$ cat config.mk
export PLATFORM = ihp-sg13g2
export DESIGN_NAME = imm_decode_stage
export DESIGN_NICKNAME = d
export VERILOG_FILES = /design/src/rtl/imm_decode_stage_pkg.sv /design/src/rtl/imm_decode_stage_field_extract.sv /design/src/rtl/imm_decode_stage.sv
export SDC_FILE = /design/constraint.sdc
export NUM_CORES = 1
export LEC_CHECK = 0
export BUFFER_PORTS_ARGS = -buffer_cell sg13g2_buf_4
export CAP_MARGIN = 20
export CORE_UTILIZATION = 43
export CTS_BUF_LIST = sg13g2_buf_8 sg13g2_buf_16
export CTS_CLUSTER_DIAMETER = 200
export DETAILED_ROUTE_END_ITERATION = 6
export PLACE_DENSITY = 0.72
export REMOVE_ABC_BUFFERS = 1
export SYNTH_ARGS = -nofsm -noshare
export SYNTH_HDL_FRONTEND = slang
export SYNTH_SLANG_ARGS = --single-unit
export TNS_END_PERCENT = 1
$ cat constraint.sdc
create_clock -name clk -period 1.65 [get_ports clk]
set_clock_uncertainty 0.15 [all_clocks]
set_input_delay 0.2475 -clock clk [delete_from_list [all_inputs] [get_ports clk]]
set_output_delay 0.2475 -clock clk [all_outputs]
set_load 0.005 [all_outputs]
$ cat src/rtl/imm_decode_stage_pkg.sv
// Shared constants for the immediate decode stage: opcodes, funct3 codes,
// format codes, buffer occupancy states and instruction field bit ranges.
package imm_decode_stage_pkg;

  // Major opcodes (inst[6:0])
  localparam logic [6:0] OPC_OP     = 7'b0110011;
  localparam logic [6:0] OPC_OP_IMM = 7'b0010011;
  localparam logic [6:0] OPC_LOAD   = 7'b0000011;
  localparam logic [6:0] OPC_JALR   = 7'b1100111;
  localparam logic [6:0] OPC_STORE  = 7'b0100011;
  localparam logic [6:0] OPC_BRANCH = 7'b1100011;
  localparam logic [6:0] OPC_LUI    = 7'b0110111;
  localparam logic [6:0] OPC_AUIPC  = 7'b0010111;
  localparam logic [6:0] OPC_JAL    = 7'b1101111;

  // funct3 codes of the shift-immediate instructions under OP-IMM
  localparam logic [2:0] F3_SLL = 3'b001;
  localparam logic [2:0] F3_SRX = 3'b101;

  // Format code reported with each decoded entry
  typedef enum logic [2:0] {
    FMT_R    = 3'd0,
    FMT_I    = 3'd1,
    FMT_S    = 3'd2,
    FMT_B    = 3'd3,
    FMT_U    = 3'd4,
    FMT_J    = 3'd5,
    FMT_NONE = 3'd7
  } fmt_t;

  // Occupancy of the two-entry skid buffer
  typedef enum logic [1:0] {
    ST_EMPTY = 2'd0,
    ST_ONE   = 2'd1,
    ST_FULL  = 2'd2
  } occ_state_t;

  // Instruction field bit ranges
  localparam int OPC_MSB     = 6;
  localparam int OPC_LSB     = 0;
  localparam int F3_MSB      = 14;
  localparam int F3_LSB      = 12;
  localparam int SIGN_BIT    = 31;
  localparam int I_MSB       = 31;
  localparam int I_LSB       = 20;
  localparam int S_HI_MSB    = 31;
  localparam int S_HI_LSB    = 25;
  localparam int S_LO_MSB    = 11;
  localparam int S_LO_LSB    = 7;
  localparam int B_B11_BIT   = 7;
  localparam int B_MID_MSB   = 30;
  localparam int B_MID_LSB   = 25;
  localparam int B_LO_MSB    = 11;
  localparam int B_LO_LSB    = 8;
  localparam int U_MSB       = 31;
  localparam int U_LSB       = 12;
  localparam int J_HI_MSB    = 19;
  localparam int J_HI_LSB    = 12;
  localparam int J_B11_BIT   = 20;
  localparam int J_LO_MSB    = 30;
  localparam int J_LO_LSB    = 21;
  localparam int SHAMT_LSB   = 20;
  localparam int SHAMT32_MSB = 24;
  localparam int SHAMT64_MSB = 25;
  localparam int SHAMT32_W   = SHAMT32_MSB - SHAMT_LSB + 1;
  localparam int SHAMT64_W   = SHAMT64_MSB - SHAMT_LSB + 1;

endpackage

$ cat src/rtl/imm_decode_stage_field_extract.sv
// Combinational immediate extraction: classifies the opcode, builds the
// sign-extended immediate and flags unrecognised opcodes.
module imm_field_extract
  import imm_decode_stage_pkg::*;
#(
  parameter int XLEN  = 32,
  parameter int HAS_U = 1
) (
  input  logic [31:0]     inst,
  output logic [XLEN-1:0] imm,
  output logic [2:0]      fmt,
  output logic            illegal
);

  logic [6:0]  opcode;
  logic [2:0]  funct3;
  logic [31:0] imm32;
  logic        use_shamt;
  fmt_t        fmt_v;

  assign opcode = inst[OPC_MSB:OPC_LSB];
  assign funct3 = inst[F3_MSB:F3_LSB];

  // Opcode classification and 32-bit sign-extended immediate assembly
  always_comb begin
    imm32     = '0;
    use_shamt = 1'b0;
    fmt_v     = FMT_NONE;
    illegal   = 1'b1;
    case (opcode)
      OPC_OP: begin
        fmt_v   = FMT_R;
        illegal = 1'b0;
      end
      OPC_OP_IMM, OPC_LOAD, OPC_JALR: begin
        fmt_v   = FMT_I;
        illegal = 1'b0;
        imm32   = {{20{inst[SIGN_BIT]}}, inst[I_MSB:I_LSB]};
        // Shifts carry an unsigned shift amount instead of a signed value
        if (opcode == OPC_OP_IMM && (funct3 == F3_SLL || funct3 == F3_SRX)) begin
          use_shamt = 1'b1;
        end
      end
      OPC_STORE: begin
        fmt_v   = FMT_S;
        illegal = 1'b0;
        imm32   = {{20{inst[SIGN_BIT]}}, inst[S_HI_MSB:S_HI_LSB], inst[S_LO_MSB:S_LO_LSB]};
      end
      OPC_BRANCH: begin
        fmt_v   = FMT_B;
        illegal = 1'b0;
        imm32   = {{20{inst[SIGN_BIT]}}, inst[B_B11_BIT], inst[B_MID_MSB:B_MID_LSB],
                   inst[B_LO_MSB:B_LO_LSB], 1'b0};
      end
      OPC_LUI, OPC_AUIPC: begin
        // Without U support these opcodes fall through as unrecognised
        if (HAS_U != 0) begin
          fmt_v   = FMT_U;
          illegal = 1'b0;
          imm32   = {inst[U_MSB:U_LSB], 12'b0};
        end
      end
      OPC_JAL: begin
        fmt_v   = FMT_J;
        illegal = 1'b0;
        imm32   = {{12{inst[SIGN_BIT]}}, inst[J_HI_MSB:J_HI_LSB], inst[J_B11_BIT],
                   inst[J_LO_MSB:J_LO_LSB], 1'b0};
      end
      default: begin
        fmt_v   = FMT_NONE;
        illegal = 1'b1;
      end
    endcase
  end

  assign fmt = fmt_v;

  // Width adaptation: shift amount width and sign extension follow XLEN
  generate
    if (XLEN == 64) begin : g_x64
      assign imm = use_shamt ? {{(XLEN-SHAMT64_W){1'b0}}, inst[SHAMT64_MSB:SHAMT_LSB]}
                             : {{(XLEN-32){imm32[31]}}, imm32};
    end else begin : g_x32
      assign imm = use_shamt ? {{(XLEN-SHAMT32_W){1'b0}}, inst[SHAMT32_MSB:SHAMT_LSB]}
                             : imm32;
    end
  endgenerate

endmodule

$ cat src/rtl/imm_decode_stage.sv
// Immediate decode stage: decodes at the input, then buffers decoded
// entries in a two-entry skid buffer (main, skid) with registered in_ready.
module imm_decode_stage
  import imm_decode_stage_pkg::*;
#(
  parameter int XLEN  = 32,
  parameter int HAS_U = 1
) (
  input  logic            clk,
  input  logic            rst,
  input  logic            flush,
  input  logic            in_valid,
  output logic            in_ready,
  input  logic [31:0]     in_inst,
  input  logic [XLEN-1:0] in_pc,
  output logic            out_valid,
  input  logic            out_ready,
  output logic [XLEN-1:0] out_imm,
  output logic [2:0]      out_fmt,
  output logic            out_illegal,
  output logic [31:0]     out_inst,
  output logic [XLEN-1:0] out_pc
);

  logic [XLEN-1:0] dec_imm;
  logic [2:0]      dec_fmt;
  logic            dec_illegal;

  occ_state_t      state_reg;
  logic            in_ready_reg;

  logic [XLEN-1:0] main_imm_reg;
  logic [2:0]      main_fmt_reg;
  logic            main_illegal_reg;
  logic [31:0]     main_inst_reg;
  logic [XLEN-1:0] main_pc_reg;

  logic [XLEN-1:0] skid_imm_reg;
  logic [2:0]      skid_fmt_reg;
  logic            skid_illegal_reg;
  logic [31:0]     skid_inst_reg;
  logic [XLEN-1:0] skid_pc_reg;

  logic            push;
  logic            pop;

  imm_field_extract #(
    .XLEN  (XLEN),
    .HAS_U (HAS_U)
  ) u_extract (
    .inst    (in_inst),
    .imm     (dec_imm),
    .fmt     (dec_fmt),
    .illegal (dec_illegal)
  );

  assign push = in_valid && in_ready_reg;
  assign pop  = (state_reg != ST_EMPTY) && out_ready;

  // Occupancy FSM and buffer moves; reset beats flush, flush beats push/pop
  always_ff @(posedge clk) begin
    if (rst) begin
      state_reg        <= ST_EMPTY;
      in_ready_reg     <= 1'b1;
      main_imm_reg     <= '0;
      main_fmt_reg     <= FMT_NONE;
      main_illegal_reg <= 1'b0;
      main_inst_reg    <= '0;
      main_pc_reg      <= '0;
      skid_imm_reg     <= '0;
      skid_fmt_reg     <= FMT_NONE;
      skid_illegal_reg <= 1'b0;
      skid_inst_reg    <= '0;
      skid_pc_reg      <= '0;
    end else if (flush) begin
      state_reg    <= ST_EMPTY;
      in_ready_reg <= 1'b1;
    end else begin
      case (state_reg)
        ST_EMPTY: begin
          if (push) begin
            main_imm_reg     <= dec_imm;
            main_fmt_reg     <= dec_fmt;
            main_illegal_reg <= dec_illegal;
            main_inst_reg    <= in_inst;
            main_pc_reg      <= in_pc;
            state_reg        <= ST_ONE;
          end
        end
        ST_ONE: begin
          if (push && pop) begin
            // Main drains while the new entry replaces it
            main_imm_reg     <= dec_imm;
            main_fmt_reg     <= dec_fmt;
            main_illegal_reg <= dec_illegal;
            main_inst_reg    <= in_inst;
            main_pc_reg      <= in_pc;
          end else if (push) begin
            skid_imm_reg     <= dec_imm;
            skid_fmt_reg     <= dec_fmt;
            skid_illegal_reg <= dec_illegal;
            skid_inst_reg    <= in_inst;
            skid_pc_reg      <= in_pc;
            state_reg        <= ST_FULL;
            in_ready_reg     <= 1'b0;
          end else if (pop) begin
            state_reg <= ST_EMPTY;
          end
        end
        ST_FULL: begin
          if (pop) begin
            main_imm_reg     <= skid_imm_reg;
            main_fmt_reg     <= skid_fmt_reg;
            main_illegal_reg <= skid_illegal_reg;
            main_inst_reg    <= skid_inst_reg;
            main_pc_reg      <= skid_pc_reg;
            state_reg        <= ST_ONE;
            in_ready_reg     <= 1'b1;
          end
        end
        default: begin
          state_reg    <= ST_EMPTY;
          in_ready_reg <= 1'b1;
        end
      endcase
    end
  end

  assign in_ready    = in_ready_reg;
  assign out_valid   = (state_reg != ST_EMPTY);
  assign out_imm     = main_imm_reg;
  assign out_fmt     = main_fmt_reg;
  assign out_illegal = main_illegal_reg;
  assign out_inst    = main_inst_reg;
  assign out_pc      = main_pc_reg;

endmodule
Word level (Yosys, flattened, before mapping)
Index checks and enable logic that the tools add are counted.
- output and inout port bits: 102
- bits in latches: 0
- ROM bits: 0
- register bits: 203
- input bits: 69
- word-level logic and storage cells: 86
- bits in writable memories: 0
- memories: 0
- magnitude comparators: 0
- divide/modulo/power cells: 0
- bitwise gates (word level): 3
- $mul: 0
- equality and inequality tests: 19
- muxes and demuxes: 36
- shift operators: 0
- reductions and logical operators: 16
- add/subtract/negate cells: 0
- operator list (cell ; number):
    two-way mux 32 bit ; 10
    one-hot mux 32 bit (3 select lines) ; 3
    one-hot mux 32 bit (5 select lines) ; 1
    equality test 7 x 6 -> 1 bit, second input constant ; 3
    equality test 7 bit, second input constant ; 3
    one-hot mux 3 bit (6 select lines) ; 1
    equality test 7 x 5 -> 1 bit, second input constant ; 2
    AND reduction 4 bit ; 3
    two-way mux 2 bit ; 5
    != test 2 bit, second input constant ; 5
    two-way mux 1 bit ; 9
    two-way mux 3 bit ; 3
    one-hot mux 3 bit (3 select lines) ; 1
    OR reduction 9 bit ; 1
    equality test 7 x 2 -> 1 bit, second input constant ; 1
    one-hot mux 1 bit (3 select lines) ; 2
    one-hot mux 2 bit (3 select lines) ; 1
    AND reduction 5 bit ; 1
    logical AND 1 bit ; 4
    OR reduction 2 bit ; 2
    equality test 3 x 1 -> 1 bit, second input constant ; 1
    equality test 3 bit, second input constant ; 1
    != test 3 bit, second input constant ; 1
    NOT 1 bit ; 3
    other kinds (7) ; 7

Depth between registers and ports, before layout
Gate-level depths: netlist (run 1).
- depth after elaboration: 8
- mapped depth: 8
- mapped depth without buffers: 5

By module
A second synthesis (run 1) with hierarchy kept.
- cell total of the unflattened synthesis: 1225
- area total of the unflattened synthesis: 19822.0 um^2
- modules (own cells, without submodules) (module ; area an instance (um^2) ; times used ; cells each ; sequential area each (um^2)):
    imm_decode_stage ; 18808.0 ; 1 ; 1118 ; 9944.7
    imm_field_extract ; 1014.0 ; 1 ; 107 ; 0.0

Worst setup path before layout (run 1)
Ideal clock, no wire load.
- kind: input to register
- from: input port in_inst[5]
- to: register main_imm_reg[12], in the netlist out_imm[12]
- setup time: 0.124 ns
- data arrival time: 1.014 ns
- data required time: 1.376 ns
- stages: 7
- slack: 0.362 ns
- buffers on the path: 2
- cells stage by stage: nor2b_1 buf_4 nand4_1 a221oi_1 buf_2 a22oi_1 a21oi_1
- cells in the longest elaborated chain, start to end: 7
- elaborated cells on any way between the ends: 18
- those cells by class: eq/ne: 8; mux: 7; reduce/logical: 3
- ends and longest elaborated chain (what ; line ; source):
    start: declaration ; imm_decode_stage.sv:14 ; input logic [31:0] in_inst,
    parallel branches: the longest is 4 deep, another holds one-hot mux 32 bit (5 select lines) ; - ;
    two-way mux 32 bit * ; imm_decode_stage_field_extract.sv:84 ; assign imm = use_shamt ? {{(XLEN-SHAMT32_W){1'b0}}, inst[SHAMT32_MSB:SHAMT_LSB]}
    two-way mux 32 bit (on tied branches) ; imm_decode_stage.sv:91, imm_decode_stage.sv:81 ;
    one-hot mux 32 bit (3 select lines) * ; imm_decode_stage.sv:79 ; case (state_reg)
    end signal: assignment ; imm_decode_stage.sv:82 ; main_imm_reg <= dec_imm;
    end signal: assignment ; imm_decode_stage.sv:93 ; main_imm_reg <= dec_imm;
    end signal: assignment ; imm_decode_stage.sv:112 ; main_imm_reg <= skid_imm_reg;
    end: declaration ; imm_decode_stage.sv:32 ; logic [XLEN-1:0] main_imm_reg;
Every way passes the cells marked *. The select of a mux whose other input is x is not followed.
A chain may end at the register's enable or synchronous reset.

Worst setup path after layout (run 1)
- from: input port in_inst[13]
- to: register main_imm_reg[15], in the netlist out_imm[15]
- cells in the longest elaborated chain, start to end: 8
- elaborated cells on any way between the ends: 10
- those cells by class: eq/ne: 2; mux: 6; reduce/logical: 2
- ends and longest elaborated chain (what ; line ; source):
    equality test 3 x 1 -> 1 bit / equality test 3 bit (equally long branches) ; imm_decode_stage_field_extract.sv:40 ; if (opcode == OPC_OP_IMM && (funct3 == F3_SLL || funct3 == F3_SRX)) begin
    logical OR 1 bit * ; imm_decode_stage_field_extract.sv:40 ;
    logical AND 1 bit * ; imm_decode_stage_field_extract.sv:40 ;
    two-way mux 1 bit * ; imm_decode_stage_field_extract.sv:40 ;
    two-way mux 1 bit * ; imm_decode_stage_field_extract.sv:30 ; case (opcode)
    two-way mux 32 bit * ; imm_decode_stage_field_extract.sv:84 ;
    two-way mux 32 bit (on tied branches) ; imm_decode_stage.sv:91, imm_decode_stage.sv:81 ;
    one-hot mux 32 bit (3 select lines) * ; imm_decode_stage.sv:79 ;
Every way passes the cells marked *; elsewhere a longest branch is shown, timed or not. The select of a mux whose other input is x is not followed.

==> run_results.csv, run 1 <==
group,metric,value,unit
clock_network,cts.sinks,203,
synthesis,synth_top_cell_by_area,"dfrbpq_1",
synthesis,synth_top_area_share,53.8,%
synthesis,synth_area_per_cell,16.5,sq um
worst_hold_path,hp-class,"input port to register",
routing,wl_per_cell,25.8,microns
power,p_total,12.1,mW
final_layout,layout_common_cells,"dfrbpq_1 (203), tiehi (203), nand2_1 (184)",
final_layout,final_cells,1679,
clock_network,clk_pin_slew,0.03,ns
placement,placedInstanceArea,23200,sq um
synthesis,ys_seq_area_share,53.8,%
final_layout,postLayoutCellArea,25700,sq um
die,tap_cells,0,
global_routing,grt_pass1_vias,9864,
worst_hold_path,hp-start,"out_ready",
global_routing,grt_max_degree,9,
sta,max_freq,635,MHz
die,start_util,43.8,%
power,power_frac_clock,34.9,%
synthesis,ys_seq_elements,203,
worst_setup_path,regToRegEndpoint,"out_imm[15]$_SDFFE_PP0P_",
sta,worstMarginPinSlew,0.301,ns
sta,min_period,1.57,ns
clock_network,clock_latency,0.31,ns
sta,fin_crit_sh,95.5,%
global_routing,antenna_found_initial,0,
worst_setup_path,cp_cell_sequence,"dlygate4sd3_1 -> buf_4 -> nand3b_1 -> nor3_2 -> nor2_1 -> a21oi_2 -> a21oi_1",
final_layout,diodes,0,
global_routing,grt_pass1_wl,67.3,mm
clock_network,clock_path_buffers,3,
worst_setup_path,max_stage_delay,0.39,ns
power,p_sw,1.98,mW
die,die_area,58800,sq um
worst_setup_path,cp_slowest_cell,"dlygate4sd3_1",
worst_setup_path,start_kind,"input port",
final_layout,synthToLayoutAreaGrowth,39.0,%
power,ir_drop,36.9,mV
sta,worst_slack,0.0751,ns
clock_network,cts_buffers,31,
sta,hold_viol_final,0,
routing,first_iter_violations,623,
worst_hold_path,holdPathStages,3,
routing,wl_metal2,22.8,mm
power,power_density,469,nW/um^2
run_status,status,"completed",
flow_run,drv_cap,0,
sta,slew_headroom,88.0,%
clock_network,htreeDepth,2,
worst_setup_path,endpoint,"out_imm[15]$_SDFFE_PP0P_",
die,die_h,242,microns
synthesis,syn_inst,1119,
power,seq_power_share,57.3,%
final_layout,final_net_count,1747,
placement,numPortBuffers,170,
global_routing,grt_util_all_layers,9.67,%
worst_setup_path,worstSetupPathType,"input port to register",
worst_setup_path,reg2reg_depth,6,
synthesis,synth_flop_cell,"dfrbpq_1",
die,core,42200,sq um
worst_setup_path,critPathRequiredTime,1.66,ns
power,internal-power,10.1,mW
routing,wl_metal4,1.49,mm
worst_setup_path,reg2reg_slack,0.09,ns
power,p_leak,1220,nW
sta,setup_viol,0,
worst_setup_path,worstPathMaxFanout,8,
die,placementRows,54,
worst_setup_path,worst-endpoint-arrival,1.58,ns
routing,firstDrtPassIters,5,
final_layout,final_layout_size_suffix_gt1_share,17.0,%
final_layout,utilization,60.9,%
routing,vias,9487,
final_layout,multiInputGateArea,7340,sq um
synthesis,yosysUniqueCellTypes,35,
synthesis,ys_warn_count,1,
final_layout,fillers,2152,
clock_network,cts_tree,"done",
synthesis,synth_area,18500,sq um
die,die_x,242,microns
final_layout,register_area,9940,sq um
worst_setup_path,worst_setup_path_end_kind,"register",
sta,drv_fanout,0,
worst_setup_path,reg2reg_from,"state_reg[1]$_SDFFE_PP0P_",
sta,slew_viol_final,0,
power,p_sw_share,16.4,%
placement,gp_congestion,0.514,
clock_network,cts_root_buf,"buf_8",
global_routing,grt_overflow,0,
die,io_pins,171,
routing,routed_wl,43.4,mm
placement,post-dp-hpwl,33.9,mm
power,pwr-share-comb,7.8,%
placement,dp_cells,1580,
routing,postRouteAntennaNets,0,
routing,route.detailed.drc,0,
routing,via_per_inst,5.65,
worst_setup_path,critPathLaunch,"in_inst[13]",
synthesis,synth.area.top_cells,"dfrbpq_1 (54%), nand2_1 (7.2%), a221oi_1 (6.8%)",
routing,wl_metal3,19.1,mm
placement,pre_cts_slack,-0.0271,ns
## worst max-delay path: cells and delay by family
kind / cells / cell delay, ns
AOI/OAI and AO/OA: 2 / 0.35
buffers and inverters: 2 / 0.50
and+or+nand+nor: 3 / 0.48
## cell usage after synthesis (all sizes together), types with 4 or more instances
library cell	instances
a21oi	115
a221oi	87
a22oi	28
and2	4
buf	113
dfrbpq	203
inv	13
nand2	186
nand2b	4
nand3	17
nand3b	6
nand4	8
nor2	93
nor2b	67
nor3	71
o21ai	78
or2	12
## how the worst min path moves through the flow
| stage | slack, ns | end |
|---|---|---|
| 3_5_place_dp | 0.13 | skid_imm_reg[14]$_SDFFE_PP0P_ |
| 5_1_grt | 0.008 | state_reg[1]$_SDFFE_PP0P_ |
| 2_1_floorplan | 0.11 | skid_imm_reg[20]$_SDFFE_PP0P_ |
| 4_1_cts | 0.007 | state_reg[1]$_SDFFE_PP0P_ |
| 3_3_place_gp | 0.12 | skid_imm_reg[14]$_SDFFE_PP0P_ |
| 6_report | 0.02 | state_reg[1]$_SDFFE_PP0P_ |
## power by group through the flow
stage	clock, mW	sequential (mW)	combinational, mW
finish	4.22	6.91	0.943
global route	4.43	6.92	1.04
CTS	4.26	6.91	0.941
detailed placement	0	6.97	0.845
global placement	0	6.96	0.837
floorplan	0	6.95	0.324
## through the flow
stage / hold WS (ns) / TNS, ns
after CTS: 0.00728 / 0
after global routing: 0.00828 / -0.000259
final: 0.0213 / 0
after global placement: 0.123 / -0.404
after detailed placement: 0.127 / -0.220
after floorplan: 0.113 / -546.37
## timing repair
action / in CTS / in global routing
resized for setup: 0 / 5
hold buffers: 60 / 0
hold endpoints to repair: 63 / 0
setup buffers: 0 / 5
endpoints found under the setup margin: 0 / 59
## area by class of cell
type                            count  area share (%)
Sequential cell                   203            38.7
Multi-Input combinational cell    789            28.5
Timing Repair Buffer              437            21.2
Tie cell                          203            5.73
Clock buffer                       34            5.57
Inverter                           13           0.282
## routing by layer
layer   vias to the layer above  global-route usage (%)  share of wire (%)
Metal5                        -                       0                  0
Metal4                        2                   0.253                3.4
Metal3                      219                    15.4                 44
Metal2                     4233                    23.9                 53
Metal1                     5033                       -                  -
## cell families after synthesis
kind of cell              Yosys count  synth area share (%)
buffers and inverters             126                  6.65
DFF                               203                  53.8
muxes                               1                0.0981
other                               1                0.0392
and+or+nand+nor                   476                  21.2
xor gates and xnor gates            1                0.0785
AOI/OAI and AO/OA                 311                  18.2
(Power assumes the default switching activity.)
==> run 2, diff against run 1 <==
CELL_PAD_IN_SITES_DETAIL_PLACEMENT = 2   (was unset)
CELL_PAD_IN_SITES_GLOBAL_PLACEMENT = 2   (was unset)
CORE_UTILIZATION = 38   (was 43)
PLACE_DENSITY = 0.9   (was 0.72)
clock period = 1.7 ns   (was 1.65 ns; I/O delays follow)
==> run_results.csv, run 2 (same netlist as run 1, synthesis figures left out) <==
group,metric,value,unit
routing,first_iter_violations,461,
power,p_sw,2.05,mW
global_routing,antenna_found_initial,0,
routing,routed_wl,54.0,mm
placement,numPortBuffers,170,
clock_network,cts_tree,"done",
power,p_sw_share,17.3,%
clock_network,clock_path_buffers,3,
die,die_h,256,microns
power,internal-power,9.79,mW
sta,slew_headroom,88.6,%
routing,wl_per_cell,32.6,microns
clock_network,clock_latency,0.31,ns
power,pwr-share-comb,8.0,%
sta,setup_viol,0,
power,power_frac_clock,35.2,%
worst_setup_path,critPathLaunch,"state_reg[0]$_SDFFE_PP0P_",
run_status,status,"completed",
worst_hold_path,hp-start,"in_inst[13]",
final_layout,fillers,3006,
power,power_density,465,nW/um^2
die,die_x,256,microns
final_layout,synthToLayoutAreaGrowth,37.7,%
die,io_pins,171,
power,p_total,11.8,mW
worst_setup_path,critPathRequiredTime,1.74,ns
die,tap_cells,0,
placement,post-dp-hpwl,40.3,mm
final_layout,diodes,0,
power,ir_drop,16.5,mV
worst_hold_path,hp-class,"input port to register",
worst_setup_path,worstPathMaxFanout,6,
final_layout,layout_commonest_cell,"tiehi",
flow_run,drv_cap,0,
sta,min_period,1.60,ns
clock_network,clk_pin_slew,0.03,ns
clock_network,cts_buffers,31,
clock_network,cts_root_buf,"buf_8",
sta,drv_fanout,0,
routing,route.detailed.drc,0,
worst_setup_path,start_kind,"register",
sta,rsz0062_at_grt,"yes",
routing,via_per_inst,5.95,
worst_setup_path,worst_setup_path_end_kind,"register",
sta,slew_viol_final,0,
die,start_util,38.3,%
routing,vias,9850,
sta,max_freq,626,MHz
sta,fin_crit_sh,93.9,%
clock_network,htreeDepth,2,
global_routing,grt_max_degree,9,
global_routing,grt_pass1_vias,10800,
global_routing,grt_pass1_wl,82.9,mm
routing,postRouteAntennaNets,0,
sta,hold_viol_final,0,
final_layout,layout_common_cells,"tiehi (203), dfrbpq_1 (202), nand2_1 (183), buf_4 (183), buf_1 (116)",
die,die_area,65400,sq um
global_routing,grt_util_all_layers,10.8,%
worst_setup_path,reg2reg_from,"state_reg[0]$_SDFFE_PP0P_",
power,p_leak,1570,nW
die,core,48300,sq um
clock_network,cts.sinks,203,
sta,worstMarginPinSlew,0.286,ns
worst_setup_path,worstSetupPathType,"register to register",
global_routing,grt_overflow,0,
die,placementRows,58,
final_layout,final_layout_size_suffix_gt1_share,17.9,%
power,seq_power_share,56.7,%
placement,gp_congestion,0.491,
worst_setup_path,worst-endpoint-arrival,1.64,ns
final_layout,final_net_count,1723,
routing,firstDrtPassIters,5,
sta,finalSetupTns,0,ns
[run 2: routing by layer]
layer	part of all wire, %	wire length (microns)	vias to the layer above	track usage (%)
Metal5	0	0	-	0
Metal4	1.9	999	0	0.119
Metal3	41	21900	133	15.7
Metal2	58	31100	4718	28.8
Metal1	-	-	4999	-
[run 2: per-stage QoR]
stage	setup slack (ns)	utilization (%)	hold WS, ns	std cells	instance area [sq um]
global route	-0.0112	52.7	0.00350	1655	25500
global placement	0.0888	47.9	0.123	1569	23200
floorplan	-4.12	-	0.113	1208	18800
finish	0.103	52.7	0.00451	1655	25500
CTS	0.0302	52.6	0.00127	1654	25400
detailed placement	-0.0238	47.9	0.132	1569	23200
[run 2: layout make-up]
type	instances	area (sq um)	area share [%]
Tie cell	203	1470	5.79
Sequential cell	203	9950	39.1
Clock buffer	34	1430	5.63
Multi-Input combinational cell	789	7340	28.8
Timing Repair Buffer	413	5190	20.4
Inverter	13	76.2	0.299
[run 2: power by group through the flow]
| stage | registers, mW | clock network (mW) | logic (mW) |
|---|---|---|---|
| floorplan | 6.75 | 0 | 0.315 |
| global placement | 6.76 | 0 | 0.818 |
| detailed placement | 6.77 | 0 | 0.844 |
| CTS | 6.72 | 4.17 | 0.931 |
| global route | 6.73 | 4.36 | 1.04 |
| finish | 6.72 | 4.17 | 0.951 |
[run 2: final timing paths]
kind / end / slack, ns / depth (start not counted)
worst max register to register: skid_inst_reg[20]$_SDFFE_PP0P_ / 0.10 / 6
worst min register to register: skid_imm_reg[20]$_SDFFE_PP0P_ / 0.14 / 2
worst min-delay path: skid_inst_reg[13]$_SDFFE_PP0P_ / 0.005 / 3
worst max-delay path: skid_inst_reg[20]$_SDFFE_PP0P_ / 0.10 / 6
[run 2: timing repair]
action,in CTS,in global routing
endpoints found under the hold margin,57,0
setup buffers,0,1
setup endpoints to repair,0,37
hold buffers,51,0
gates resized for setup,0,12
[run 2: worst max-delay path: stages, from the launching register on]
cell and delay [ns]:
dfrbpq_1 0.24, nand2b_1 0.13, or4_2 0.32, buf_2 0.15, nand2_1 0.06, a21oi_1 0.06
dlygate4sd3_1 0.38
==> run 3, diff against run 2 <==
SYNTH_HIERARCHICAL = 1   (was unset)
==> run_results.csv, run 3 <==
group,metric,value,unit
run_status,status,"completed",
placement,gp_congestion,0.494,
routing,vias,9852,
die,placementRows,60,
worst_setup_path,reg2reg_slack,0.11,ns
worst_hold_path,holdPathStages,3,
synthesis,synthMuxAreaShare,9.24,%
global_routing,grt_overflow,0,
die,die_x,263,microns
worst_hold_path,hold-path-endpoint,"skid_pc_reg[2]$_SDFFE_PP0P_",
final_layout,register_area,9940,sq um
routing,firstDrtPassIters,4,
synthesis,synth_area_per_cell,16.2,sq um
routing,wl_metal3,20.7,mm
synthesis,synth_flop_cell,"dfrbpq_1",
synthesis,synth_area,19800,sq um
sta,slew_headroom,80.9,%
sta,drv_fanout,0,
sta,max_freq,618,MHz
synthesis,synth_common_cells,"nand2_1 (309), a21oi_1 (212), dfrbpq_1 (203)",
worst_hold_path,hp-start,"in_pc[2]",
worst_setup_path,worstSetupPathType,"input port to register",
synthesis,ys_seq_elements,203,
flow_run,drv_cap,0,
worst_setup_path,reg2reg_depth,7,
clock_network,htreeDepth,2,
die,core,51700,sq um
clock_network,cts_tree,"done",
synthesis,synth_comb_area_leader,"simple AND/OR/NAND/NOR gates",
synthesis,syn_inst,1225,
routing,first_iter_violations,407,
placement,post-dp-hpwl,37.4,mm
synthesis,yosysUniqueCellTypes,33,
global_routing,grt_pass1_vias,10900,
worst_setup_path,critPathRequiredTime,1.74,ns
worst_setup_path,regToRegEndpoint,"out_inst[5]$_SDFFE_PP0P_",
worst_setup_path,worst_setup_path_end_kind,"register",
clock_network,cts.sinks,203,
power,p_leak,1700,nW
global_routing,grt_pass1_wl,81.2,mm
sta,finalSetupTns,0,ns
final_layout,layout_common_cells,"nand2_1 (309), a21oi_1 (212), dfrbpq_1 (203), tiehi (203), buf_4 (175)",
sta,fin_crit_sh,95.1,%
worst_hold_path,hp-class,"input port to register",
synthesis,synthSimpleGateAreaFrac,23.4,%
power,ir_drop,14.2,mV
clock_network,clock_path_buffers,3,
synthesis,synth.most_common_cell,"nand2_1",
global_routing,antenna_found_initial,0,
clock_network,clk_pin_slew,0.03,ns
clock_network,cts_buffers,31,
global_routing,grt_max_degree,9,
final_layout,diodes,0,
routing,route.detailed.drc,0,
final_layout,final_net_count,1841,
die,die_area,69400,sq um
sta,setup_viol,0,
synthesis,synth_xor_area_share,0.0732,%
sta,slew_viol_final,0,
routing,wl_metal4,818,microns
routing,routed_wl,52.6,mm
final_layout,synthToLayoutAreaGrowth,35.3,%
final_layout,multiInputGateArea,8750,sq um
routing,wl_metal2,31.0,mm
synthesis,synth_top_area_share,50.2,%
routing,wl_per_cell,29.7,microns
worst_setup_path,worst-endpoint-arrival,1.66,ns
final_layout,utilization,51.9,%
power,p_total,11.6,mW
die,tap_cells,0,
worst_setup_path,worstPathMaxFanout,8,
final_layout,fillers,3228,
placement,dp_cells,1676,
sta,min_period,1.62,ns
sta,hold_viol_final,0,
die,start_util,38.3,%
worst_setup_path,reg2reg_from,"state_reg[1]$_SDFFE_PP0P_",
global_routing,grt_util_all_layers,9.91,%
synthesis,synth_top_cell_by_area,"dfrbpq_1",
power,power_density,434,nW/um^2
clock_network,clock_latency,0.31,ns
placement,numPortBuffers,170,
die,io_pins,171,
routing,via_per_inst,5.56,
synthesis,synth.area.top_cells,"dfrbpq_1 (50%), nand2_1 (11%), a21oi_1 (9.7%)",
sta,rsz0062_at_grt,"yes",
synthesis,ys_seq_area_share,50.2,%
final_layout,final_layout_size_suffix_gt1_share,15.1,%
synthesis,synth_compound_area_share,11.3,%
final_layout,final_cells,1773,
routing,postRouteAntennaNets,0,
synthesis,ys_warn_count,4,
clock_network,cts_root_buf,"buf_8",
worst_setup_path,start_kind,"input port",
final_layout,layout_commonest_cell,"nand2_1",
die,die_h,263,microns
sta,worstMarginPinSlew,0.478,ns
-- run 3: cell count changes after synthesis, moves of 70 or more --
| cell | delta |
|---|---|
| mux2_1 | +100 |
| a221oi_1 | -84 |
| o21ai_1 | -70 |
| a21oi_1 | +98 |
| nand2_1 | +125 |
| nor2_1 | -83 |
| nand2b_1 | +103 |
-- run 3: report_power, final --
group	switching (mW)	internal (mW)
sequential	0.0392	6.57
combinational	0.400	0.463
clock	1.49	2.68
-- run 3: final cells by class --
cell class / instances / area share (%)
inverters: 12 / 0.244
flip-flops and latches: 203 / 37.1
tie cells: 203 / 5.49
multi-input cells: 911 / 32.6
repair buffers: 410 / 19.2
clock buffers: 34 / 5.34
-- run 3: worst max-delay path: stages --
cell,delay (ns)
dlygate4sd3_1,0.36
buf_4,0.09
nand2b_1,0.09
nor4_2,0.12
buf_2,0.13
buf_4,0.14
buf_2,0.14
buf_1,0.16
nand2b_1,0.11
a21oi_1,0.06
-- run 3: kinds of logic after synthesis --
kind of cell	count (synthesis)
compound gates	240
simple gates	569
flops	203
xor+xnor	1
mux	101
other cells	1
buf+inv	110
-- run 3: through the flow --
| step | hold slack [ns] | worst slack (ns) | area (sq um) |
|---|---|---|---|
| global placement | 0.138 | 0.0155 | 24300 |
| detailed placement | 0.144 | -0.0698 | 24300 |
| CTS | 0.00101 | 0.0492 | 26800 |
| floorplan | 0.127 | -6.24 | 20200 |
| finish | 0.0135 | 0.0825 | 26800 |
| global route | 0.00588 | -0.000199 | 26800 |
-- run 3: layer usage --
metal | vias to the layer above | part of all wire, % | track usage (%)
Metal1 | 5097 | - | -
Metal2 | 4643 | 59 | 26.7
Metal3 | 112 | 39 | 14.1
Metal4 | 0 | 1.6 | 0.180
Metal5 | - | 0 | 0
-- run 3: worst max path at each step --
stage | depth (start not counted) | to | start
floorplan | 4 | skid_fmt_reg[0]$_SDFFE_PP1P_ | state_reg[1]$_SDFFE_PP0P_
global placement | 10 | out_imm[26]$_SDFFE_PP0P_ | in_inst[0]
detailed placement | 10 | out_imm[30]$_SDFFE_PP0P_ | in_inst[0]
CTS | 8 | skid_fmt_reg[0]$_SDFFE_PP1P_ | flush
global route | 7 | out_inst[5]$_SDFFE_PP0P_ | state_reg[1]$_SDFFE_PP0P_
finish | 10 | skid_inst_reg[0]$_SDFFE_PP0P_ | flush
-- run 3: what timing repair did --
action	4_1_cts	5_1_grt
endpoints found under the setup margin	21	21
setup buffers	0	1
pin swaps	0	1
hold buffers	62	0
cloned	0	0
gates resized for setup	1	6
endpoints found under the hold margin	62	0
